This design was run with modified .lib files in place of the original ASAP7 PDK's. Gate delays, capacitances and power were changed (see the excerpt below), so these are not the results of the original ASAP7. The PDK's .lef, .gds and wire RC files are unchanged.

<file path="config.mk">
export PLATFORM = asap7
export DESIGN_NAME = fix_msg_builder
export DESIGN_NICKNAME = d
export VERILOG_FILES = /design/src/rtl/fix_msg_builder_pkg.sv /design/src/rtl/fix_msg_builder_bcd_digits.sv /design/src/rtl/fix_msg_builder.sv
export SDC_FILE = /design/constraint.sdc
export NUM_CORES = 1
export LEC_CHECK = 0
export BUFFER_PORTS_ARGS = -buffer_cell BUFx4_ASAP7_75t_R
export CORE_MARGIN = 3
export CORE_UTILIZATION = 45
export CORNER = WC
export DETAILED_ROUTE_END_ITERATION = 6
export HOLD_SLACK_MARGIN = 3.0
export PLACE_DENSITY = 0.71
export SKIP_LAST_GASP = 1
export SLEW_MARGIN = 20
export SYNTH_ARGS = -nofsm -noshare
export SYNTH_HDL_FRONTEND = slang
export SYNTH_SLANG_ARGS = --single-unit
export WC_NLDM_LIB_FILES = /design/modified/asap7sc7p5t_AO_RVT_SS_nldm_211120.lib /design/modified/asap7sc7p5t_INVBUF_RVT_SS_nldm_220122.lib /design/modified/asap7sc7p5t_OA_RVT_SS_nldm_211120.lib /design/modified/asap7sc7p5t_SIMPLE_RVT_SS_nldm_211120.lib /design/modified/asap7sc7p5t_SEQ_RVT_SS_nldm_220123.lib
</file>
<file path="constraint.sdc">
# times in ps, capacitances in fF
create_clock -name clk -period 2410 [get_ports clk]
set_clock_uncertainty 10 [all_clocks]
set_input_delay 0 -clock clk [delete_from_list [all_inputs] [get_ports clk]]
set_output_delay 0 -clock clk [all_outputs]
set_load 0.5 [all_outputs]
</file>
<file path="src/rtl/fix_msg_builder_pkg.sv">
// Shared constants for the FIX session message builder: message type codes,
// the MsgType ASCII map, fixed string fragments and their lengths, FSM states.
// Strings are stored first-character-in-MSB; str_byte() returns byte i of one.
package fix_msg_builder_pkg;

  localparam int VALUE_DATA_WIDTH = 64;
  localparam int VALUE_SIZE       = 4;

  localparam logic [3:0] MSG_LOGON      = 4'd1;
  localparam logic [3:0] MSG_LOGOUT     = 4'd2;
  localparam logic [3:0] MSG_HEARTBEAT  = 4'd3;
  localparam logic [3:0] MSG_RESEND_REQ = 4'd4;

  localparam logic [7:0] SOH = 8'h01;

  localparam logic [5:0] BEGIN_LEN        = 6'd10;  // "8=FIX.4.2|"
  localparam logic [5:0] MSGTYPE_LEN      = 6'd5;   // "35=T|"
  localparam logic [5:0] LOGON_EXTRA_LEN  = 6'd12;  // "98=0|108=30|"
  localparam logic [5:0] RESEND_FIXED_LEN = 6'd8;   // "7=" + "|16=0|"
  localparam logic [5:0] RESEND_TAIL_LEN  = 6'd6;   // "|16=0|"
  localparam logic [5:0] TRAILER_LEN      = 6'd7;   // "10=CCC|"
  localparam logic [9:0] BL_FIXED         = 10'd17; // tags/SOHs of 35,49,56,34

  localparam logic [79:0] BEGIN_STR   = {"8=FIX.4.2", SOH};
  localparam logic [95:0] LOGON_STR   = {"98=0", SOH, "108=30", SOH};
  localparam logic [47:0] RESEND_TAIL = {SOH, "16=0", SOH};

  typedef enum logic [3:0] {
    S_IDLE, S_CALC, S_BEGIN, S_BODYLEN, S_MSGTYPE,
    S_SENDER, S_TARGET, S_SEQNUM, S_EXTRA, S_TRAILER
  } state_e;

  function automatic logic known_type(input logic [3:0] c);
    return (c == MSG_LOGON) || (c == MSG_LOGOUT) ||
           (c == MSG_HEARTBEAT) || (c == MSG_RESEND_REQ);
  endfunction

  function automatic logic [7:0] type_ascii(input logic [3:0] c);
    case (c)
      MSG_LOGON:      return "A";
      MSG_LOGOUT:     return "5";
      MSG_HEARTBEAT:  return "0";
      MSG_RESEND_REQ: return "2";
      default:        return "?";
    endcase
  endfunction

  function automatic logic [7:0] ascii_digit(input logic [3:0] d);
    return 8'h30 + {4'h0, d};
  endfunction

  function automatic logic [7:0] str_byte(input logic [127:0] s, input logic [5:0] len,
                                          input logic [5:0] i);
    logic [127:0] sh;
    sh = s >> {len - 6'd1 - i, 3'b000};
    return sh[7:0];
  endfunction

endpackage

</file>
<file path="src/rtl/fix_msg_builder_bcd_digits.sv">
// Purpose: digit count (leading zeros dropped, min 1) and ASCII of emitted digit idx_i.
// Latency: purely combinational. Backpressure: none (no handshake).
// Ports: bcd_i 8-digit BCD (MS digit in [31:28]), idx_i 0 = first emitted digit,
//        ndig_o 1..8, ascii_o ASCII of the selected digit.
module fix_bcd_digits
  import fix_msg_builder_pkg::*;
(
  input  logic [31:0] bcd_i,
  input  logic [2:0]  idx_i,
  output logic [3:0]  ndig_o,
  output logic [7:0]  ascii_o
);

  logic [2:0]  lz;
  logic        seen;
  logic [2:0]  pos;
  logic [31:0] sh;

  // Only the top seven nibbles can be suppressed; the last digit always prints.
  always_comb begin
    lz   = 3'd0;
    seen = 1'b0;
    for (int k = 0; k < 7; k++) begin
      if (!seen && (bcd_i[31-4*k -: 4] == 4'h0)) lz = lz + 3'd1;
      else                                       seen = 1'b1;
    end
  end

  assign ndig_o  = 4'd8 - {1'b0, lz};
  assign pos     = lz + idx_i;
  assign sh      = bcd_i >> {3'd7 - pos, 2'b00};
  assign ascii_o = ascii_digit(sh[3:0]);

endmodule

</file>
<file path="src/rtl/fix_msg_builder.sv">
// Purpose: serialize a FIX 4.2 session message (header, body, checksum) as a byte stream.
// Latency: request accepted at cycle N, first byte valid at N+2, then one byte/cycle.
// Backpressure: tx_ready_i low holds tx_data_o/tx_last_o; requests while busy are dropped.
// Ports: initiate_msg_i/create_message_i/targetCompId_i/s_v_targetCompId_i/seq_num_i/
//        begin_seq_i request; tx_data_o/tx_valid_o/tx_last_o/tx_ready_i stream; busy_o, drop_o.
module fix_msg_builder
  import fix_msg_builder_pkg::*;
#(
  parameter int                     VALUE_WIDTH = VALUE_DATA_WIDTH,
  parameter int                     SIZE        = VALUE_SIZE,
  parameter logic [VALUE_WIDTH-1:0] SENDER_ID   = VALUE_WIDTH'(32'h5058_4946),
  parameter int                     SENDER_LEN  = 4
) (
  input  logic                   clk,
  input  logic                   rst,
  input  logic                   initiate_msg_i,
  input  logic [3:0]             create_message_i,
  input  logic [VALUE_WIDTH-1:0] targetCompId_i,
  input  logic [SIZE-1:0]        s_v_targetCompId_i,
  input  logic [31:0]            seq_num_i,
  input  logic [31:0]            begin_seq_i,
  output logic [7:0]             tx_data_o,
  output logic                   tx_valid_o,
  output logic                   tx_last_o,
  input  logic                   tx_ready_i,
  output logic                   busy_o,
  output logic                   drop_o
);

  localparam int TMAX = VALUE_WIDTH / 8;

  state_e                 state_q, state_d;
  logic [5:0]             idx_q, idx_d;
  logic [3:0]             type_q, type_d;
  logic [VALUE_WIDTH-1:0] target_q, target_d;
  logic [5:0]             tlen_q, tlen_d;
  logic [31:0]            seq_q, seq_d, beg_q, beg_d;
  logic [9:0]             bl_q, bl_d;
  logic [7:0]             sum_q, sum_d;
  logic                   drop_q, drop_d;

  logic                   hs;
  logic [5:0]             off3, fld_len, extra_len, rs_off, bl_pos;
  logic [3:0]             seq_nd, beg_nd;
  logic [7:0]             seq_chr, beg_chr;
  logic [VALUE_WIDTH-1:0] sender_sh, target_sh;
  logic [3:0]             bl_h, bl_t, bl_o, cs_h, cs_t, cs_o;
  logic [1:0]             bl_nd;
  logic [9:0]             bl_calc;
  logic [5:0]             seq_idx, beg_idx;

  assign tx_valid_o = (state_q != S_IDLE) && (state_q != S_CALC);
  assign busy_o     = (state_q != S_IDLE);
  assign drop_o     = drop_q;
  assign hs         = tx_valid_o && tx_ready_i;

  // Fields with a 3-byte tag ("49=", "56=", "34=") have payload starting at index 3.
  assign off3    = idx_q - 6'd3;
  assign seq_idx = idx_q - 6'd3;
  assign beg_idx = idx_q - 6'd2;
  assign rs_off  = idx_q - 6'd2 - {2'b00, beg_nd};

  fix_bcd_digits u_seq_digits (
    .bcd_i(seq_q), .idx_i(seq_idx[2:0]), .ndig_o(seq_nd), .ascii_o(seq_chr)
  );
  fix_bcd_digits u_beg_digits (
    .bcd_i(beg_q), .idx_i(beg_idx[2:0]), .ndig_o(beg_nd), .ascii_o(beg_chr)
  );

  assign sender_sh = SENDER_ID >> {off3, 3'b000};
  assign target_sh = target_q  >> {off3, 3'b000};

  always_comb begin
    extra_len = 6'd0;
    case (type_q)
      MSG_LOGON:      extra_len = LOGON_EXTRA_LEN;
      MSG_RESEND_REQ: extra_len = RESEND_FIXED_LEN + {2'b00, beg_nd};
      default:        extra_len = 6'd0;
    endcase
  end

  assign bl_calc = BL_FIXED + 10'(SENDER_LEN) + {4'b0, tlen_q} + {6'b0, seq_nd} + {4'b0, extra_len};

  // BodyLength digits; bl_pos maps the emitted digit to hundreds/tens/ones.
  assign bl_h   = 4'(bl_q / 10'd100);
  assign bl_t   = 4'((bl_q / 10'd10) % 10'd10);
  assign bl_o   = 4'(bl_q % 10'd10);
  assign bl_nd  = (bl_q >= 10'd100) ? 2'd3 : ((bl_q >= 10'd10) ? 2'd2 : 2'd1);
  assign bl_pos = idx_q + 6'd1 - {4'b0, bl_nd};

  // Checksum is stable throughout TRAILER since the trailer bytes are not summed.
  assign cs_h = 4'(sum_q / 8'd100);
  assign cs_t = 4'((sum_q / 8'd10) % 8'd10);
  assign cs_o = 4'(sum_q % 8'd10);

  // Current byte and field length, purely from registered state: stable under stall.
  always_comb begin
    tx_data_o = 8'h00;
    tx_last_o = 1'b0;
    fld_len   = 6'd1;
    case (state_q)
      S_BEGIN: begin
        fld_len   = BEGIN_LEN;
        tx_data_o = str_byte(128'(BEGIN_STR), BEGIN_LEN, idx_q);
      end
      S_BODYLEN: begin
        fld_len = 6'd3 + {4'b0, bl_nd};
        if (idx_q == 6'd0)                tx_data_o = "9";
        else if (idx_q == 6'd1)           tx_data_o = "=";
        else if (idx_q == fld_len - 6'd1) tx_data_o = SOH;
        else case (bl_pos[1:0])
          2'd0:    tx_data_o = ascii_digit(bl_h);
          2'd1:    tx_data_o = ascii_digit(bl_t);
          default: tx_data_o = ascii_digit(bl_o);
        endcase
      end
      S_MSGTYPE: begin
        fld_len = MSGTYPE_LEN;
        case (idx_q)
          6'd0:    tx_data_o = "3";
          6'd1:    tx_data_o = "5";
          6'd2:    tx_data_o = "=";
          6'd3:    tx_data_o = type_ascii(type_q);
          default: tx_data_o = SOH;
        endcase
      end
      S_SENDER: begin
        fld_len = 6'd4 + 6'(SENDER_LEN);
        if (idx_q == 6'd0)                tx_data_o = "4";
        else if (idx_q == 6'd1)           tx_data_o = "9";
        else if (idx_q == 6'd2)           tx_data_o = "=";
        else if (idx_q == fld_len - 6'd1) tx_data_o = SOH;
        else                              tx_data_o = sender_sh[7:0];
      end
      S_TARGET: begin
        fld_len = 6'd4 + tlen_q;
        if (idx_q == 6'd0)                tx_data_o = "5";
        else if (idx_q == 6'd1)           tx_data_o = "6";
        else if (idx_q == 6'd2)           tx_data_o = "=";
        else if (idx_q == fld_len - 6'd1) tx_data_o = SOH;
        else                              tx_data_o = target_sh[7:0];
      end
      S_SEQNUM: begin
        fld_len = 6'd4 + {2'b00, seq_nd};
        if (idx_q == 6'd0)                tx_data_o = "3";
        else if (idx_q == 6'd1)           tx_data_o = "4";
        else if (idx_q == 6'd2)           tx_data_o = "=";
        else if (idx_q == fld_len - 6'd1) tx_data_o = SOH;
        else                              tx_data_o = seq_chr;
      end
      S_EXTRA: begin
        fld_len = extra_len;
        if (type_q == MSG_LOGON)                      tx_data_o = str_byte(128'(LOGON_STR), LOGON_EXTRA_LEN, idx_q);
        else if (idx_q == 6'd0)                       tx_data_o = "7";
        else if (idx_q == 6'd1)                       tx_data_o = "=";
        else if (idx_q < 6'd2 + {2'b00, beg_nd})      tx_data_o = beg_chr;
        else                                          tx_data_o = str_byte(128'(RESEND_TAIL), RESEND_TAIL_LEN, rs_off);
      end
      S_TRAILER: begin
        fld_len   = TRAILER_LEN;
        tx_last_o = (idx_q == TRAILER_LEN - 6'd1);
        case (idx_q)
          6'd0:    tx_data_o = "1";
          6'd1:    tx_data_o = "0";
          6'd2:    tx_data_o = "=";
          6'd3:    tx_data_o = ascii_digit(cs_h);
          6'd4:    tx_data_o = ascii_digit(cs_t);
          6'd5:    tx_data_o = ascii_digit(cs_o);
          default: tx_data_o = SOH;
        endcase
      end
      default: ;
    endcase
  end

  always_comb begin
    state_d  = state_q;
    idx_d    = idx_q;
    type_d   = type_q;
    target_d = target_q;
    tlen_d   = tlen_q;
    seq_d    = seq_q;
    beg_d    = beg_q;
    bl_d     = bl_q;
    sum_d    = sum_q;
    drop_d   = initiate_msg_i && ((state_q != S_IDLE) || !known_type(create_message_i));
    case (state_q)
      S_IDLE: begin
        if (initiate_msg_i && known_type(create_message_i)) begin
          type_d   = create_message_i;
          target_d = targetCompId_i;
          tlen_d   = (32'(s_v_targetCompId_i) > 32'(TMAX)) ? 6'(TMAX) : 6'(s_v_targetCompId_i);
          seq_d    = seq_num_i;
          beg_d    = begin_seq_i;
          sum_d    = 8'h00;
          idx_d    = 6'd0;
          state_d  = S_CALC;
        end
      end
      S_CALC: begin
        bl_d    = bl_calc;
        state_d = S_BEGIN;
      end
      default: begin
        if (hs) begin
          if (state_q != S_TRAILER) sum_d = sum_q + tx_data_o;
          if (idx_q == fld_len - 6'd1) begin
            idx_d = 6'd0;
            case (state_q)
              S_BEGIN:   state_d = S_BODYLEN;
              S_BODYLEN: state_d = S_MSGTYPE;
              S_MSGTYPE: state_d = S_SENDER;
              S_SENDER:  state_d = S_TARGET;
              S_TARGET:  state_d = S_SEQNUM;
              S_SEQNUM:  state_d = (extra_len != 6'd0) ? S_EXTRA : S_TRAILER;
              S_EXTRA:   state_d = S_TRAILER;
              default:   state_d = S_IDLE;
            endcase
          end else begin
            idx_d = idx_q + 6'd1;
          end
        end
      end
    endcase
  end

  always_ff @(posedge clk) begin
    if (rst) begin
      state_q  <= S_IDLE;
      idx_q    <= '0;
      type_q   <= '0;
      target_q <= '0;
      tlen_q   <= '0;
      seq_q    <= '0;
      beg_q    <= '0;
      bl_q     <= '0;
      sum_q    <= '0;
      drop_q   <= 1'b0;
    end else begin
      state_q  <= state_d;
      idx_q    <= idx_d;
      type_q   <= type_d;
      target_q <= target_d;
      tlen_q   <= tlen_d;
      seq_q    <= seq_d;
      beg_q    <= beg_d;
      bl_q     <= bl_d;
      sum_q    <= sum_d;
      drop_q   <= drop_d;
    end
  end

  // BodyLength is emitted with at most three digits.
  always_ff @(posedge clk) begin
    if (!rst && (state_q == S_CALC)) assert (bl_calc <= 10'd999);
  end

endmodule

</file>
<file path="asap7_excerpts/config.mk">
# Excerpt of asap7/config.mk
# A value set with ?= is a default, which the design's own settings replace.
export DONT_USE_CELLS          = *x1p*_ASAP7* *xp*_ASAP7*
export DONT_USE_CELLS          += SDF* ICG*
export IO_PLACER_H             ?= M4
export IO_PLACER_V             ?= M5
export PLACE_DENSITY ?= 0.60
export MIN_ROUTING_LAYER       ?= M2
export MIN_CLK_ROUTING_LAYER   ?= M4
export MAX_ROUTING_LAYER       ?= M7
</file>
<file path="asap7_excerpts/tech.lef">
# Excerpt of asap7/lef/asap7_tech_1x_201209.lef
LAYER M2
  TYPE ROUTING ;
  DIRECTION HORIZONTAL ;
  WIDTH 0.018 ;
  PITCH 0.045 0.036 ;
END M2
LAYER M3
  TYPE ROUTING ;
  DIRECTION VERTICAL ;
  PITCH 0.036 ;
  WIDTH 0.018 ;
END M3
LAYER M4
  TYPE ROUTING ;
  DIRECTION HORIZONTAL ;
  PITCH 0.048 ;
  WIDTH 0.024 ;
END M4
LAYER M5
  TYPE ROUTING ;
  DIRECTION VERTICAL ;
  PITCH 0.048 ;
  WIDTH 0.024 ;
END M5
LAYER M6
  TYPE ROUTING ;
  DIRECTION HORIZONTAL ;
  PITCH 0.064 ;
  WIDTH 0.032 ;
END M6
LAYER M7
  TYPE ROUTING ;
  DIRECTION VERTICAL ;
  PITCH 0.064 ;
  WIDTH 0.032 ;
  TYPE ROUTING ;
  DIRECTION VERTICAL ;
END M7
# Excerpt of asap7/lef/asap7sc7p5t_28_R_1x_220121a.lef
SITE asap7sc7p5t
  CLASS CORE ;
  SIZE 0.054 BY 0.270 ;
END asap7sc7p5t
</file>
<file path="asap7_excerpts/setRC.tcl">
# Excerpt of asap7/setRC.tcl
# Resistance in kohm and capacitance in fF, per um of wire. Final timing uses extracted values instead.
set_layer_rc -layer M2 -resistance 4.62311E-02 -capacitance 1.84542E-01
set_layer_rc -layer M3 -resistance 3.63251E-02 -capacitance 1.53955E-01
set_layer_rc -layer M4 -resistance 2.03083E-02 -capacitance 1.89434E-01
set_layer_rc -layer M5 -resistance 1.93005E-02 -capacitance 1.71593E-01
set_layer_rc -layer M6 -resistance 1.18619E-02 -capacitance 1.76146E-01
set_layer_rc -layer M7 -resistance 1.25311E-02 -capacitance 1.47030E-01
set_wire_rc -signal -resistance 3.23151E-02 -capacitance 1.73323E-01
set_wire_rc -clock -resistance 5.13971E-02 -capacitance 1.44549E-01
</file>
<file path="asap7_excerpts/modified/cells.lib">
/* Modified .lib (not the original ASAP7 values) */
/* An excerpt, not the whole library; the values are the modified ones that the flow read. It holds,
   for a selection of cell families, the type with the most instances after synthesis (run 1). It
   also covers part of the worst setup path after layout (run 1). Some of that path's arcs have
   their delay table, with only the index points near the path's slews and loads. Where several
   tables fit an arc's edges, the slowest sets its delay; tables that set no delay on this path are
   left out. The other tables are samples, cut to their first index points. All files have the units
   and conditions of the first. Other cells, attributes and tables are omitted. */
/* /design/modified/asap7sc7p5t_AO_RVT_SS_nldm_211120.lib (modified) */
library (asap7sc7p5t_AO_RVT_SS_nldm_211120) {
  delay_model : table_lookup;
  capacitive_load_unit (1,ff);
  leakage_power_unit : "1pW";
  time_unit : "1ps";
  voltage_unit : "1V";
  nom_voltage : 0.63;
  lu_table_template (delay_template_7x7_x1) {
    variable_1 : input_net_transition;
    variable_2 : total_output_net_capacitance;
  }
  cell (AO21x1_ASAP7_75t_R) {
    area : 0.08748;
    leakage_power () {
      value : 1372.19;
    }
    pin (Y) {
      direction : output;
      function : "(A1 * A2) + (B)";
    }
    pin (A1) {
      direction : input;
      capacitance : 0.550521;
    }
    pin (A2) {
      direction : input;
      capacitance : 0.56523;
    }
    pin (B) {
      direction : input;
      capacitance : 0.566181;
    }
  }
  cell (AO221x1_ASAP7_75t_R) {
    area : 0.1458;
    pin (Y) {
      direction : output;
      function : "(A1 * A2) + (B1 * B2) + (C)";
      timing () {
        related_pin : "A2";
        timing_sense : positive_unate;
        timing_type : combinational;
        when : "(A1 * B1 * !B2 * !C)";
        cell_fall (delay_template_7x7_x1) {
          index_1 ("20, 40");
          index_2 ("1.44, 2.88, 5.76");
          values ( \
            "53.6493, 62.7112, 78.2668", \
            "57.5661, 66.5606, 82.1265" \
          );
        }
      }
    }
    pin (A1) {
      direction : input;
      capacitance : 0.467756;
    }
    pin (A2) {
      direction : input;
      capacitance : 0.432995;
    }
    pin (B1) {
      direction : input;
      capacitance : 0.517512;
    }
    pin (B2) {
      direction : input;
      capacitance : 0.482635;
    }
    pin (C) {
      direction : input;
      capacitance : 0.479248;
    }
  }
}
/* /design/modified/asap7sc7p5t_INVBUF_RVT_SS_nldm_220122.lib (modified) */
library (asap7sc7p5t_INVBUF_RVT_SS_nldm_211120) {
  lu_table_template (delay_template_7x7_x1) {
    variable_1 : input_net_transition;
    variable_2 : total_output_net_capacitance;
  }
  power_lut_template (power_template_7x7_x1) {
    variable_1 : input_transition_time;
    variable_2 : total_output_net_capacitance;
  }
  cell (BUFx2_ASAP7_75t_R) {
    area : 0.0729;
    leakage_power () {
      value : 867.514;
    }
    pin (Y) {
      direction : output;
      function : "A";
      timing () {
        related_pin : "A";
        timing_sense : positive_unate;
        timing_type : combinational;
        cell_rise (delay_template_7x7_x1) {
          index_1 ("5, 10, 20");
          index_2 ("1.44, 2.88");
          values ( \
            "16.5968, 20.1993", \
            "17.8869, 21.5054", \
            "20.33, 23.9159" \
          );
        }
      }
      internal_power () {
        related_pin : "A";
        rise_power (power_template_7x7_x1) {
          index_1 ("5, 10, 20");
          index_2 ("1.44, 2.88, 5.76");
          values ( \
            "0.194446, 0.203303, 0.210234", \
            "0.191758, 0.200318, 0.207323", \
            "0.185844, 0.193097, 0.200493" \
          );
        }
      }
    }
    pin (A) {
      direction : input;
      capacitance : 0.471045;
    }
  }
  cell (INVx1_ASAP7_75t_R) {
    area : 0.04374;
    leakage_power () {
      value : 700.086;
    }
    pin (Y) {
      direction : output;
      function : "!A";
      timing () {
        related_pin : "A";
        timing_sense : negative_unate;
        timing_type : combinational;
        cell_fall (delay_template_7x7_x1) {
          index_1 ("80, 160");
          index_2 ("2.88, 5.76");
          values ( \
            "29.9389, 41.7139", \
            "40.8628, 57.5771" \
          );
        }
      }
    }
    pin (A) {
      direction : input;
      capacitance : 0.474588;
    }
  }
}
/* /design/modified/asap7sc7p5t_OA_RVT_SS_nldm_211120.lib (modified) */
library (asap7sc7p5t_OA_RVT_SS_nldm_211120) {
  lu_table_template (delay_template_7x7_x1) {
    variable_1 : input_net_transition;
    variable_2 : total_output_net_capacitance;
  }
  power_lut_template (power_template_7x7_x1) {
    variable_1 : input_transition_time;
    variable_2 : total_output_net_capacitance;
  }
  cell (OA211x2_ASAP7_75t_R) {
    area : 0.11664;
    leakage_power () {
      value : 1840.67;
    }
    pin (Y) {
      direction : output;
      function : "(A1 * B * C) + (A2 * B * C)";
      timing () {
        related_pin : "B";
        timing_sense : positive_unate;
        timing_type : combinational;
        when : "(A1 * A2 * C)";
        cell_fall (delay_template_7x7_x1) {
          index_1 ("5, 10, 20");
          index_2 ("1.44, 2.88");
          values ( \
            "59.5232, 66.5382", \
            "61.4369, 68.4714", \
            "65.0558, 72.0874" \
          );
        }
      }
      internal_power () {
        related_pin : "C";
        when : "(!A1 * A2 * B)";
        rise_power (power_template_7x7_x1) {
          index_1 ("5, 10, 20");
          index_2 ("1.44, 2.88, 5.76");
          values ( \
            "0.206212, 0.211616, 0.219299", \
            "0.205242, 0.210662, 0.218417", \
            "0.203535, 0.209385, 0.217031" \
          );
        }
      }
    }
    pin (A1) {
      direction : input;
      capacitance : 0.457043;
    }
    pin (A2) {
      direction : input;
      capacitance : 0.486217;
    }
    pin (B) {
      direction : input;
      capacitance : 0.368591;
    }
    pin (C) {
      direction : input;
      capacitance : 0.378908;
    }
  }
}
/* /design/modified/asap7sc7p5t_SIMPLE_RVT_SS_nldm_211120.lib (modified) */
library (asap7sc7p5t_SIMPLE_RVT_SS_nldm_211120) {
  lu_table_template (delay_template_7x7_x1) {
    variable_1 : input_net_transition;
    variable_2 : total_output_net_capacitance;
  }
  cell (AND2x2_ASAP7_75t_R) {
    area : 0.08748;
    leakage_power () {
      value : 1739.01;
    }
    pin (Y) {
      direction : output;
      function : "(A * B)";
    }
    pin (A) {
      direction : input;
      capacitance : 0.447496;
    }
    pin (B) {
      direction : input;
      capacitance : 0.490388;
    }
  }
  cell (AND4x1_ASAP7_75t_R) {
    area : 0.10206;
    pin (Y) {
      direction : output;
      function : "(A * B * C * D)";
      timing () {
        related_pin : "A";
        timing_sense : positive_unate;
        timing_type : combinational;
        cell_rise (delay_template_7x7_x1) {
          index_1 ("40, 80, 160, 320");
          index_2 ("5.76, 11.52");
          values ( \
            "82.7768, 118.974", \
            "92.7656, 129.001", \
            "106.881, 143.903", \
            "128.307, 164.978" \
          );
        }
      }
    }
    pin (A) {
      direction : input;
      capacitance : 0.553061;
    }
    pin (B) {
      direction : input;
      capacitance : 0.510941;
    }
    pin (C) {
      direction : input;
      capacitance : 0.507309;
    }
    pin (D) {
      direction : input;
      capacitance : 0.526481;
    }
  }
  cell (FAx1_ASAP7_75t_R) {
    area : 0.20412;
    leakage_power () {
      value : 2529.18;
    }
    pin (CON) {
      direction : output;
      function : "(!A * !B) + (!A * !CI) + (!B * !CI)";
      timing () {
        related_pin : "CI";
        timing_sense : negative_unate;
        timing_type : combinational;
        when : "(A * !B)";
        cell_fall (delay_template_7x7_x1) {
          index_1 ("80, 160, 320");
          index_2 ("0.72, 1.44, 2.88");
          values ( \
            "34.7652, 41.8822, 54.008", \
            "45.8911, 56.0098, 72.1546", \
            "60.8407, 74.0811, 96.6925" \
          );
        }
      }
    }
    pin (SN) {
      direction : output;
      function : "(A * B * !CI) + (A * !B * CI) + (!A * B * CI) + (!A * !B * !CI)";
    }
    pin (A) {
      direction : input;
      capacitance : 1.51328;
    }
    pin (B) {
      direction : input;
      capacitance : 1.65579;
    }
    pin (CI) {
      direction : input;
      capacitance : 1.25649;
    }
  }
  cell (NAND2x1_ASAP7_75t_R) {
    area : 0.08748;
    leakage_power () {
      value : 866.915;
    }
    pin (Y) {
      direction : output;
      function : "(!A) + (!B)";
    }
    pin (A) {
      direction : input;
      capacitance : 1.13763;
    }
    pin (B) {
      direction : input;
      capacitance : 1.13707;
    }
  }
  cell (NAND3x1_ASAP7_75t_R) {
    area : 0.16038;
    pin (Y) {
      direction : output;
      function : "(!A) + (!B) + (!C)";
      timing () {
        related_pin : "A";
        timing_sense : negative_unate;
        timing_type : combinational;
        cell_fall (delay_template_7x7_x1) {
          index_1 ("80, 160");
          index_2 ("1.44, 2.88, 5.76");
          values ( \
            "22.4275, 30.5375, 42.9916", \
            "27.9355, 39.0275, 55.7806" \
          );
        }
      }
    }
    pin (A) {
      direction : input;
      capacitance : 1.48252;
    }
    pin (B) {
      direction : input;
      capacitance : 1.44047;
    }
    pin (C) {
      direction : input;
      capacitance : 1.37671;
    }
  }
  cell (NOR2x1_ASAP7_75t_R) {
    area : 0.08748;
    leakage_power () {
      value : 919.72;
    }
    pin (Y) {
      direction : output;
      function : "(!A * !B)";
      timing () {
        related_pin : "B";
        timing_sense : negative_unate;
        timing_type : combinational;
        cell_rise (delay_template_7x7_x1) {
          index_1 ("5, 10, 20");
          index_2 ("0.72, 1.44");
          values ( \
            "13.5297, 18.797", \
            "14.9801, 20.271", \
            "18.3303, 23.5843" \
          );
        }
      }
    }
    pin (A) {
      direction : input;
      capacitance : 0.977813;
    }
    pin (B) {
      direction : input;
      capacitance : 0.99388;
    }
  }
  cell (OR3x1_ASAP7_75t_R) {
    area : 0.08748;
    leakage_power () {
      value : 721.044;
    }
    pin (Y) {
      direction : output;
      function : "(A) + (B) + (C)";
    }
    pin (A) {
      direction : input;
      capacitance : 0.466802;
    }
    pin (B) {
      direction : input;
      capacitance : 0.434268;
    }
    pin (C) {
      direction : input;
      capacitance : 0.43471;
    }
  }
  cell (OR3x2_ASAP7_75t_R) {
    area : 0.10206;
    pin (Y) {
      direction : output;
      function : "(A) + (B) + (C)";
      timing () {
        related_pin : "C";
        timing_sense : positive_unate;
        timing_type : combinational;
        cell_fall (delay_template_7x7_x1) {
          index_1 ("10, 20");
          index_2 ("1.44, 2.88, 5.76");
          values ( \
            "55.9886, 62.492, 72.7106", \
            "57.9821, 64.4483, 74.7259" \
          );
        }
      }
    }
    pin (A) {
      direction : input;
      capacitance : 0.467279;
    }
    pin (B) {
      direction : input;
      capacitance : 0.432446;
    }
    pin (C) {
      direction : input;
      capacitance : 0.457552;
    }
  }
  cell (XNOR2x1_ASAP7_75t_R) {
    area : 0.17496;
    pin (Y) {
      direction : output;
      function : "(A * B) + (!A * !B)";
      timing () {
        related_pin : "B";
        timing_sense : positive_unate;
        timing_type : combinational;
        when : "A";
        cell_fall (delay_template_7x7_x1) {
          index_1 ("20, 40");
          index_2 ("0.72, 1.44");
          values ( \
            "34.73, 38.9416", \
            "42.1969, 46.3693" \
          );
        }
      }
    }
    pin (A) {
      direction : input;
      capacitance : 1.62993;
    }
    pin (B) {
      direction : input;
      capacitance : 1.64025;
    }
  }
  cell (XNOR2x2_ASAP7_75t_R) {
    area : 0.16038;
    leakage_power () {
      value : 2099.17;
    }
    pin (Y) {
      direction : output;
      function : "(A * B) + (!A * !B)";
    }
    pin (A) {
      direction : input;
      capacitance : 1.05556;
    }
    pin (B) {
      direction : input;
      capacitance : 1.00479;
    }
  }
}
/* /design/modified/asap7sc7p5t_SEQ_RVT_SS_nldm_220123.lib (modified) */
library (asap7sc7p5t_SEQ_RVT_SS_nldm_220123) {
  lu_table_template (delay_template_7x7) {
    variable_1 : input_net_transition;
    variable_2 : total_output_net_capacitance;
  }
  power_lut_template (passive_power_template_7x1) {
    variable_1 : input_transition_time;
  }
  cell (DFFHQNx1_ASAP7_75t_R) {
    area : 0.2916;
    leakage_power () {
      value : 2550.07;
    }
    pin (QN) {
      direction : output;
      function : "IQN";
      timing () {
        related_pin : "CLK";
        timing_sense : non_unate;
        timing_type : rising_edge;
        cell_rise (delay_template_7x7) {
          index_1 ("5, 10, 20");
          index_2 ("2.88, 5.76");
          values ( \
            "105.075, 129.986", \
            "107.208, 132.115", \
            "111.54, 136.456" \
          );
        }
      }
    }
    pin (CLK) {
      direction : input;
      capacitance : 0.442172;
      internal_power () {
        when : "(!D * !QN)";
        fall_power (passive_power_template_7x1) {
          index_1 ("5, 10, 20");
          values ( \
            "0.424224, 0.422247, 0.418396" \
          );
        }
      }
    }
    pin (D) {
      direction : input;
      capacitance : 0.519479;
    }
    ff (IQN,IQNN) {
      clocked_on : "CLK";
      next_state : "!D";
    }
  }
}
</file>
(results with the modified .lib)
* Use of the excerpt's cells after synthesis (run 1)
Cells by type:
- BUFx2 | number 256, area 18.662 um2
- NAND2x1 | number 213, area 18.633 um2
- OA211x2 | number 211, area 24.611 um2
- DFFHQNx1 | number 161, area 46.948 um2
- AO21x1 | number 132, area 11.547 um2
- INVx1 | number 107, area 4.680 um2
- OR3x1 | number 83, area 7.261 um2
- AND2x2 | number 72, area 6.299 um2
- NOR2x1 | number 38, area 3.324 um2
- AND4x1 | number 34, area 3.470 um2
- XNOR2x2 | number 31, area 4.972 um2
- AO221x1 | number 14, area 2.041 um2
- FAx1 | number 12, area 2.449 um2
- NAND3x1 | number 6, area 0.962 um2
- XNOR2x1 | number 3, area 0.525 um2
- OR3x2 | number 2, area 0.204 um2
- types not in the excerpt (39) | number 389, area 47.210 um2
- total | number 1764, area 203.799 um2

* Slew, load and delay along the final worst setup path (run 1)
Loads are pin plus wire capacitance. Wire resistance can move a delay away from a plain table lookup.
Launch: path kind register to register, launch clock arrival 88.3 ps
Arcs:
- DFFHQNx1 | pins CLK -> QN, transitions rise -> rise, input wire delay 0.0 ps, input transition 16.0 ps, fanout 4, load capacitance 4.20 fF, arc delay 121.1 ps
- AND4x1 | pins A -> Y, transitions rise -> rise, input wire delay 0.2 ps, input transition 92.8 ps, fanout 11, load capacitance 8.51 fF, arc delay 111.4 ps
- AND4x1 | pins A -> Y, transitions rise -> rise, input wire delay 1.0 ps, input transition 132.7 ps, fanout 7, load capacitance 6.63 fF, arc delay 107.3 ps
- NAND3x1 | pins A -> Y, transitions rise -> fall, input wire delay 0.6 ps, input transition 106.0 ps, fanout 7, load capacitance 5.31 fF, arc delay 44.6 ps
- NAND2x1 | pins B -> Y, transitions fall -> rise, input wire delay 0.8 ps, input transition 59.7 ps, fanout 2, load capacitance 1.74 fF, arc delay 28.5 ps
- XNOR2x2 | pins A -> Y, transitions rise -> rise, input wire delay 0.2 ps, input transition 49.3 ps, fanout 3, load capacitance 3.54 fF, arc delay 57.7 ps
- NOR2x1 | pins B -> Y, transitions rise -> fall, input wire delay 0.1 ps, input transition 39.3 ps, fanout 1, load capacitance 1.70 fF, arc delay 30.0 ps
- FAx1 | pins B -> CON, transitions fall -> rise, input wire delay 0.1 ps, input transition 43.0 ps, fanout 3, load capacitance 2.78 fF, arc delay 57.4 ps
- INVx1 | pins A -> Y, transitions rise -> fall, input wire delay 0.1 ps, input transition 90.6 ps, fanout 5, load capacitance 3.57 fF, arc delay 34.3 ps
- OR3x1 | pins A -> Y, transitions fall -> fall, input wire delay 0.2 ps, input transition 39.1 ps, fanout 1, load capacitance 0.49 fF, arc delay 47.2 ps
- OA211x2 | pins B -> Y, transitions fall -> fall, input wire delay 0.0 ps, input transition 18.4 ps, fanout 1, load capacitance 0.69 fF, arc delay 60.8 ps
- AO221x1 | pins A2 -> Y, transitions fall -> fall, input wire delay 0.1 ps, input transition 23.0 ps, fanout 2, load capacitance 1.57 fF, arc delay 55.0 ps
- [4 not listed]
- OA21x2 | pins A2 -> Y, transitions fall -> fall, input wire delay 0.1 ps, input transition 17.3 ps, fanout 1, load capacitance 0.62 fF, arc delay 41.2 ps
- OA211x2 | pins A2 -> Y, transitions fall -> fall, input wire delay 0.0 ps, input transition 15.7 ps, fanout 3, load capacitance 2.57 fF, arc delay 63.3 ps
- OR2x2 | pins B -> Y, transitions fall -> fall, input wire delay 0.3 ps, input transition 34.2 ps, fanout 1, load capacitance 1.34 fF, arc delay 43.3 ps
- FAx1 | pins CI -> CON, transitions fall -> rise, input wire delay 0.1 ps, input transition 18.6 ps, fanout 3, load capacitance 3.14 fF, arc delay 52.2 ps
- FAx1 | pins CI -> CON, transitions rise -> fall, input wire delay 0.5 ps, input transition 105.2 ps, fanout 3, load capacitance 2.41 fF, arc delay 55.2 ps
- AND2x2 | pins B -> Y, transitions fall -> fall, input wire delay 0.2 ps, input transition 65.7 ps, fanout 1, load capacitance 0.85 fF, arc delay 44.7 ps
- MAJx2 | pins C -> Y, transitions fall -> fall, input wire delay 0.1 ps, input transition 13.7 ps, fanout 1, load capacitance 0.49 fF, arc delay 33.3 ps
- OR3x2 | pins C -> Y, transitions fall -> fall, input wire delay 0.0 ps, input transition 11.9 ps, fanout 3, load capacitance 3.80 fF, arc delay 66.0 ps
- XNOR2x1 | pins B -> Y, transitions fall -> fall, input wire delay 0.2 ps, input transition 36.5 ps, fanout 2, load capacitance 1.20 fF, arc delay 43.6 ps
- OA21x2 | pins A2 -> Y, transitions fall -> fall, input wire delay 0.1 ps, input transition 25.5 ps, fanout 1, load capacitance 1.12 fF, arc delay 46.1 ps
- NOR2x1 | pins B -> Y, transitions fall -> rise, input wire delay 0.1 ps, input transition 18.7 ps, fanout 1, load capacitance 0.61 fF, arc delay 17.1 ps
- OA21x2 | pins A1 -> Y, transitions rise -> rise, input wire delay 0.1 ps, input transition 24.0 ps, fanout 1, load capacitance 0.57 fF, arc delay 37.3 ps
End of the path: data arrival time 1582.7 ps, data required time 2463.1 ps, setup slack 880.4 ps

(results with the modified .lib)
==> flow_summary.yaml, run 1 <==
floorplanning:
  ios: 152
  dieArea_sq_um: 744.3
  die_w_microns: 27.28
  fp-row-count: 77
  die_y_microns: 27.28
  coreArea_sq_um: 441.2
  initial_utilization_pct: 46.19
global_routing:
  overflow: 0
  grt_first_pass_wirelength_microns: 8535
  grt_max_degree: 114
  grt_pass1_vias: 16200
  grtUsageTotal_pct: 8.899
timing:
  slew_headroom_pct: 15.79
  rsz0062_at_grt: "no"
  period_minus_slack_ps: 1530
  finalCritPeriodShare_pct: 63.47
  setup_violations: 0
  fmax_mhz: 653.8
  drv_slew: 0
  fin_setup_tns_ps: 0
  tightestPinTransition_ps: 269.5
  final_hold_viol_count: 0
detailed_routing:
  dr.pass1.iters: 4
  drtIter0Drc: 598
  highest_layer: "M6"
  wl_per_cell_microns: 2.533
  wl_m4_microns: 773
  ant_nets: 0
  m2_length_microns: 1899
  wl_m3_microns: 2830
  num_vias: 18290
  via_per_inst: 7.977
  wl_microns: 5809
  drc_errors: 0
clock_network:
  hold_buffers: 371
  cts_tree: "done"
  clock-sinks: 161
  clock-root-buffer: "BUFx4"
  cts_buffer_depth: 2
  clk_pin_slew_ps: 17
  clk_latency_ps: 90
  cts_htree_levels: 4
  post_cts.repair.setup_buffers: 0
  cts_buffers: 17
  ctsResizeCount: 0
synth:
  synth_seq_cells: 161
  synth-main-ff-cell: "DFFHQNx1"
  synth_area_sq_um: 203.8
  synth-seq-area-share_pct: 23.04
  syn_inst: 1764
  ys_warn_count: 1
  synthesis.nets: 1916
  syn-mean-instance-area_sq_um: 0.1155
  async_reset_ff_share_pct: 0
  synthDistinctLibCells: 55
setup_path:
  cp.arrival_ps: 1583
  cpMostUsedCell: "OA21x2"
  worstSetupPathType: "reg2reg"
  crit_path_max_fanout: 11
  worstSetupStartpointType: "flop"
  cp_slowest_cell: "DFFHQNx1"
  endpoint_kind: "flop"
  slowest_delay_ps: 121
  cp.required_ps: 2463
power_and_ir_drop:
  p_leak_uw: 2.430
  power_uw: 486.1
  power.density_mw_per_mm2: 2003
  irDropWorstVdd_v: 0.0009920
min_path:
  hp-class: "in2reg"
cells_and_area:
  design.final.nets: 2278
  drive_above_1_share_pct: 53.02
  diodes: 0
  area_growth_pct: 19.07
job:
  drv_cap: 0
placement:
  finalWeightedCongestion: 0.6006
  io_buffers: 151
  place.detailed.hpwl_microns: 3965
run_status:
  outcome: "completed"
==> kinds of logic after synthesis <==
kind of cell               Yosys count  share of synthesized area, %
adders and majority gates           17                         1.524
and+or+nand+nor                    598                         27.25
buffers and inverters              390                         13.11
xor gates and xnor gates            41                         3.255
AOI/OAI and AO/OA                  557                         31.82
DFF                                161                         23.04
==> routing by layer <==
metal,vias to the layer above,global-route usage [%]
M7,-,0
M6,0,0
M3,1350,17.56
M1,6891,-
M5,6,3.373
M2,9850,18.75
M4,195,3.686
==> placed cells by master, fill, tap and decap left out, types with 19 or more instances in the layout <==
| cell | n |
|---|---|
| BUFx2 | 449 |
| NAND2x1 | 213 |
| OA211x2 | 211 |
| DFFHQNx1 | 158 |
| BUFx4 | 152 |
| AO21x1 | 132 |
| INVx1 | 105 |
| OR3x1 | 83 |
| AND2x2 | 72 |
| OA21x2 | 72 |
| AND3x1 | 65 |
| NOR2x1 | 38 |
| AND4x1 | 34 |
| XNOR2x2 | 31 |
| AOI21x1 | 26 |
| OR4x1 | 21 |
| OR2x2 | 20 |
| BUFx3 | 20 |
| OAI21x1 | 19 |
==> sequential cells by signal, indices dropped and copies added (netlist names) <==
register / count
tlen_q: 4
beg_q: 32
type_q: 4
seq_q: 32
target_q: 64
bl_q: 6
drop_o: 1
sum_q: 8
state_q: 4
idx_q: 6
==> critical path: cells and delay by family, from the launching register on <==
family | cells | cell delay, ps
AO/OA/AOI/OAI | 9 | 411
AND/OR/NAND/NOR | 11 | 623
buffers and inverters | 1 | 34
XOR/XNOR | 2 | 101
adder cells (fa/ha/maj) | 4 | 198
flip-flops | 1 | 121
==> area by class of cell <==
type	count	area (sq um)
Tap cell	154	4.491
Timing Repair Buffer	624	51.35
Fill cell	2118	198.5
Clock buffer	20	3.630
Sequential cell	161	47.02
Multi-Input combinational cell	1213	130.1
Clock inverter	12	1.210
Inverter	109	4.841
==> stage by stage <==
| stage | util, % | hold WS, ps | cells | worst slack (ps) | instance area (sq um) |
|---|---|---|---|---|---|
| global placement | 46.20 | 21.38 | 1809 | 913.0 | 203.8 |
| CTS | 53.43 | -40.46 | 2212 | 893.0 | 235.7 |
| detailed placement | 46.20 | 21.46 | 1809 | 891.5 | 203.8 |
| finish | 55.00 | 7.894 | 2293 | 880.4 | 242.7 |
| global route | 55.00 | 3.139 | 2293 | 840.4 | 242.7 |
| floorplan | - | 12.38 | 1764 | 989.7 | 203.8 |
==> cells in the mapped netlist, types with 34 or more instances <==
| cell | instances | area (sq um) |
|---|---|---|
| INVx1 | 107 | 4.680 |
| OA21x2 | 72 | 7.348 |
| NOR2x1 | 38 | 3.324 |
| BUFx2 | 256 | 18.66 |
| AO21x1 | 132 | 11.55 |
| OR3x1 | 83 | 7.261 |
| DFFHQNx1 | 161 | 46.95 |
| AND3x1 | 65 | 5.686 |
| AND2x2 | 72 | 6.299 |
| AND4x1 | 34 | 3.470 |
| NAND2x1 | 213 | 18.63 |
| OA211x2 | 211 | 24.61 |
==> report_power, final <==
group | internal (uW) | switching, uW | total, uW
registers | 74.8 | 11.2 | 86.3
clock network | 37.5 | 25.2 | 62.7
logic | 182 | 153 | 337
total | 295 | 189 | 486
==> path summary, 6_finish.rpt <==
path	from	endpoint	slack [ps]	cells past startpoint
max	beg_q[31]	sum_q[5]	880	27
min	begin_seq_i[12]	beg_q[12]	8	5
max reg2reg	beg_q[31]	sum_q[5]	880	27
min reg2reg	sum_q[4]	sum_q[4]	112	2
Note: power is estimated with default switching activity, not from simulation.
==> run 2, diff against run 1 <==
Clock period 2410 ps to 1440 ps, I/O delays scaled along.
(results with the modified .lib)
==> run 2 against run 1 <==
Net effect:
- first-iteration DRC count grew 1.5%
- cell count grew 0.31%
- non-clock buffer count grew 7
- die area is the same
- core utilization grew 0.45 points
- final area grew 0.81%
- critical path type unchanged
- largest power group unchanged
==> flow_summary.yaml, run 2 (synthesis gave the netlist of run 1 again) <==
placement:
  finalWeightedCongestion: 0.6037
  io_buffers: 151
  place.detailed.hpwl_microns: 3972
clock_network:
  clk_pin_slew_ps: 17
  clock-root-buffer: "BUFx4"
  ctsResizeCount: 0
  cts_buffers: 17
  cts_htree_levels: 4
  cts_buffer_depth: 2
  clk_latency_ps: 88
  clock-sinks: 161
  cts_tree: "done"
floorplanning:
  coreArea_sq_um: 441.2
  die_w_microns: 27.28
  dieArea_sq_um: 744.3
  ios: 152
  fp-row-count: 77
  die_y_microns: 27.28
  initial_utilization_pct: 46.19
cells_and_area:
  diodes: 0
  layout_commonest_cell: "BUFx2"
  drive_above_1_share_pct: 53.17
  largestRegisters: "target_q: 64 flops, beg_q: 32 flops, seq_q: 32 flops"
  area_growth_pct: 20.04
  largest_reg_flops: 64
  final_cell_mix: "BUFx2 (443), NAND2x1 (213), OA211x2 (211)"
  design.final.nets: 2285
  fill_cells: 2141
  top_register: "target_q"
detailed_routing:
  wl_per_cell_microns: 2.543
  via_per_inst: 7.986
  num_vias: 18370
  drc_errors: 0
  wl_microns: 5849
  dr.pass1.iters: 4
  ant_nets: 0
  drtIter0Drc: 607
setup_path:
  cp.required_ps: 1489
  rr_worst_depth: 27
  worstSetupPathType: "reg2reg"
  r2r-start: "beg_q[15]"
  endpoint_kind: "flop"
  path_buf_inv: 2
  setup.reg_to_reg.worst_slack_ps: 42
  cpMostUsedCell: "OA21x2"
  crit_path_max_fanout: 5
  worstSetupStartpointType: "flop"
  cp_slowest_cell: "DFFHQNx1"
  rr_endpoint: "sum_q[5]"
  cp.arrival_ps: 1447
  path_delay_family: "simple AND/OR/NAND/NOR gates"
  slowest_delay_ps: 107
timing:
  tightestPinTransition_ps: 261.5
  setup_violations: 0
  drv_slew: 0
  rsz0062_at_grt: "no"
  final_hold_viol_count: 0
  fin_setup_tns_ps: 0
  period_minus_slack_ps: 1398
  fmax_mhz: 715.5
  slew_headroom_pct: 18.28
  finalCritPeriodShare_pct: 97.06
global_routing:
  grt_pass1_vias: 16130
  grtUsageTotal_pct: 8.993
  grt_first_pass_wirelength_microns: 8647
  overflow: 0
  grt_max_degree: 103
power_and_ir_drop:
  power_uw: 827.7
  power.density_mw_per_mm2: 3383
  p_leak_uw: 2.453
  irDropWorstVdd_v: 0.001450
min_path:
  min-delay-start: "initiate_msg_i"
  min_path_cells: 4
  hp-class: "in2reg"
  holdPathEnd: "drop_o"
run_status:
  outcome: "completed"
job:
  drv_cap: 0
[run 2: routing by layer]
metal	up-vias	routed length [microns]	global-route usage [%]
M1	6903	-	-
M2	9964	2005	19.58
M3	1313	2832	17.62
M4	185	718	3.447
M5	2	292	3.128
M6	0	0	0
M7	-	0	0
[run 2: layout make-up]
cell class              count  area, sq um  area share [%]
multi-input cells        1213        130.1           53.19
repair buffers            631        52.40           21.42
flip-flops and latches    161        47.02           19.22
inverters                 109        4.841           1.979
well taps                 154        4.491           1.836
clock buffers              18        3.485           1.424
clock inverters            14        2.274          0.9297
[run 2: power breakdown]
part	total, uW	internal, uW	switching (uW)	leakage [uW]
Clock	112	64.4	47.2	0.0651
Sequential	144	125	19.1	0.342
Combinational	571	312	258	2.05
Total	828	501	324	2.45
[run 2: worst max path at each step]
stage / from / end / cells past startpoint
after floorplan: beg_q[13] / sum_q[5] / 28
after global routing: beg_q[28] / sum_q[5] / 28
after global placement: beg_q[12] / sum_q[5] / 26
after detailed placement: beg_q[12] / sum_q[5] / 27
after CTS: beg_q[28] / sum_q[5] / 28
final: beg_q[15] / sum_q[5] / 27
[run 2: timing repair]
| item | in CTS | in global routing |
|---|---|---|
| endpoints found under the hold margin | 149 | 43 |
| setup buffers | 0 | 1 |
| endpoints found under the setup margin | 0 | 1 |
| hold buffers | 371 | 72 |
[run 2: worst reg2reg max path, stage delays in order, from the launching register on]
cell and delay (ps):
DFFHQNx1 107, AND4x2 69, AND5x1 81, OA21x2 54, BUFx3 25, XNOR2x2 51, NOR2x1 30, FAx1 41
INVx1 28, OR3x1 47, OA211x2 60, AO221x1 54, OR5x1 82, AO31x2 35, OA21x2 41, OA21x2 30
OA21x2 42, OA211x2 63, OR2x2 43, FAx1 55, FAx1 42, AND2x2 40, MAJx2 33, OR3x2 65
XNOR2x1 44, OA21x2 46, NOR2x1 17, OA21x2 37
[run 2: metrics by stage]
step / area [sq um] / utilization (%) / setup slack, ps / hold WS (ps) / cells
2_1_floorplan: 203.8 / - / 19.68 / 12.38 / 1764
3_3_place_gp: 204.5 / 46.36 / 46.50 / 21.36 / 1817
3_5_place_dp: 204.5 / 46.36 / 28.04 / 21.88 / 1817
4_1_cts: 237.3 / 53.80 / 28.12 / -41.20 / 2220
5_1_grt: 244.6 / 55.45 / 7.025 / -1.478 / 2300
6_report: 244.6 / 55.45 / 42.31 / 0.2387 / 2300
==> run 3, diff against run 2 <==
Settings changed: ABC_AREA set to 1, PLACE_DENSITY 0.71 to 0.72.
(results with the modified .lib)
==> run 3 against run 2 <==
Net effect:
- sequential power about the same
- synthesized area fell by 8.9%
- final area decreased by 5.3%
- hold slack improved by 11 ps
- largest cell class unchanged
- largest power group unchanged
- combinational power increased by 15%
- non-clock buffer count increased by 9
- core utilization up 1.8 points
==> flow_summary.yaml, run 3 <==
synth:
  syn-mean-instance-area_sq_um: 0.1122
  synth-main-ff-cell: "DFFHQNx1"
  synth_seq_cells: 161
  synth_area_sq_um: 185.6
  synth-seq-area-share_pct: 25.29
  ys_warn_count: 1
  syn_inst: 1655
  synth.most_common_cell: "NAND2x1"
  yosysTopAreaCellShare_pct: 25.29
  async_reset_ff_share_pct: 0
  synthesis.nets: 1807
  synthDistinctLibCells: 44
  ys_top_cells_by_area: "DFFHQNx1 (25%), NAND2x1 (15%), OA211x2 (8.4%)"
  yosys-top-cells-count: "NAND2x1 (308), BUFx2 (198), INVx1 (198)"
  synth_top_area_cell: "DFFHQNx1"
setup_path:
  endpoint_kind: "flop"
  worstSetupStartpointType: "flop"
  worstSetupPathType: "reg2reg"
  slowest_delay_ps: 112
  crit_path_max_fanout: 8
  cp.arrival_ps: 1291
  cp.required_ps: 1484
  cp_slowest_cell: "DFFHQNx1"
detailed_routing:
  ant_nets: 0
  wl_microns: 5182
  wl_per_cell_microns: 2.284
  dr.pass1.iters: 7
  drc_errors: 0
  num_vias: 16190
  drtIter0Drc: 354
  via_per_inst: 7.134
power_and_ir_drop:
  power_uw: 902.1
  power.density_mw_per_mm2: 3895
  p_leak_uw: 2.214
  irDropWorstVdd_v: 0.002177
timing:
  slew_headroom_pct: 25.10
  finalCritPeriodShare_pct: 86.58
  drv_slew: 0
  final_hold_viol_count: 0
  fmax_mhz: 802.1
  rsz0062_at_grt: "no"
  fin_setup_tns_ps: 0
  tightestPinTransition_ps: 239.7
  setup_violations: 0
  period_minus_slack_ps: 1247
job:
  drv_cap: 0
global_routing:
  grt_first_pass_wirelength_microns: 7659
  grtUsageTotal_pct: 8.480
  grt_max_degree: 83
  grt_pass1_vias: 14520
  overflow: 0
cells_and_area:
  drive_above_1_share_pct: 47.10
  largestRegisters: "target_q: 64 flops, beg_q: 32 flops, seq_q: 32 flops"
  design.final.nets: 2261
  diodes: 0
  top_register: "target_q"
  layout_commonest_cell: "BUFx2"
  largest_reg_flops: 64
  final_cell_mix: "BUFx2 (477), NAND2x1 (308), INVx1 (196)"
  area_growth_pct: 24.77
floorplanning:
  initial_utilization_pct: 45.88
  coreArea_sq_um: 404.6
  ios: 152
  die_w_microns: 26.31
  dieArea_sq_um: 692.3
  die_y_microns: 26.31
  fp-row-count: 74
placement:
  place.detailed.hpwl_microns: 3675
  io_buffers: 151
  finalWeightedCongestion: 0.6166
clock_network:
  cts_tree: "done"
  cts_buffer_depth: 2
  clk_pin_slew_ps: 16
  clk_latency_ps: 85
  clock-sinks: 161
  clock-root-buffer: "BUFx4"
  cts_htree_levels: 4
  cts_buffers: 17
  ctsResizeCount: 0
min_path:
  hp-class: "in2reg"
run_status:
  outcome: "completed"
## run 3: what timing repair did
item | 4_1_cts | 5_1_grt
hold endpoints to repair | 153 | 81
hold buffers | 361 | 115
setup buffers | 0 | 0
## run 3: worst paths after layout
kind                                       startpoint        end  slack [ps]  cells after the start
worst max-delay path                        beg_q[31]   sum_q[5]         193                     30
worst min register to register              type_q[3]  type_q[3]         100                      2
worst max register to register              beg_q[31]   sum_q[5]         193                     30
worst min-delay path            s_v_targetCompId_i[3]  tlen_q[3]          12                      5
## run 3: per-layer routing
metal / wire, microns / track usage (%)
M6: 0 / 0
M3: 2566 / 17.09
M5: 240 / 2.973
M4: 645 / 3.543
M7: 0 / 0
M2: 1729 / 17.59
## run 3: power by group
| part | switching [uW] | internal, uW |
|---|---|---|
| logic | 348 | 306 |
| registers | 18.1 | 124 |
| clock network | 41.9 | 61.7 |
## run 3: critical path: cells and delay by family, from the launching register on
| family | cells | cell delay, ps |
|---|---|---|
| buffers and inverters | 5 | 82 |
| DFF | 1 | 112 |
| adders and majority gates | 4 | 269 |
| xor gates and xnor gates | 1 | 59 |
| and+or+nand+nor | 14 | 467 |
| AOI/OAI and AO/OA | 6 | 214 |
## run 3: layout make-up
cell class | count | area, sq um
multi-input combinational | 1072 | 113.5
sequential | 161 | 46.98
clock buffer | 19 | 3.558
clock inverter | 12 | 1.604
timing repair buffer | 640 | 51.72
tap | 148 | 4.316
fill | 1910 | 173.0
inverter | 217 | 9.987
## run 3: kinds of logic (layout without fill, tap and decap cells)
| kind of cell | count (synthesis) | in the layout | synth area share, % |
|---|---|---|---|
| buffers and inverters | 422 | 888 | 13.59 |
| xor gates and xnor gates | 39 | 39 | 3.385 |
| adders and majority gates | 13 | 13 | 1.390 |
| and+or+nand+nor | 547 | 547 | 27.95 |
| AOI/OAI and AO/OA | 473 | 473 | 28.40 |
| DFF | 161 | 161 | 25.29 |
## run 3: stage by stage
| stage | cells | util [%] | cell area, sq um | hold slack (ps) | worst slack (ps) |
|---|---|---|---|---|---|
| floorplan | 1655 | - | 185.6 | 8.890 | 316.6 |
| global placement | 1760 | 47.24 | 191.1 | 33.33 | 227.1 |
| detailed placement | 1760 | 47.24 | 191.1 | 33.63 | 195.7 |
| CTS | 2152 | 55.02 | 222.6 | -40.35 | 192.1 |
| global route | 2269 | 57.25 | 231.6 | 6.093 | 130.9 |
| finish | 2269 | 57.25 | 231.6 | 11.50 | 193.2 |
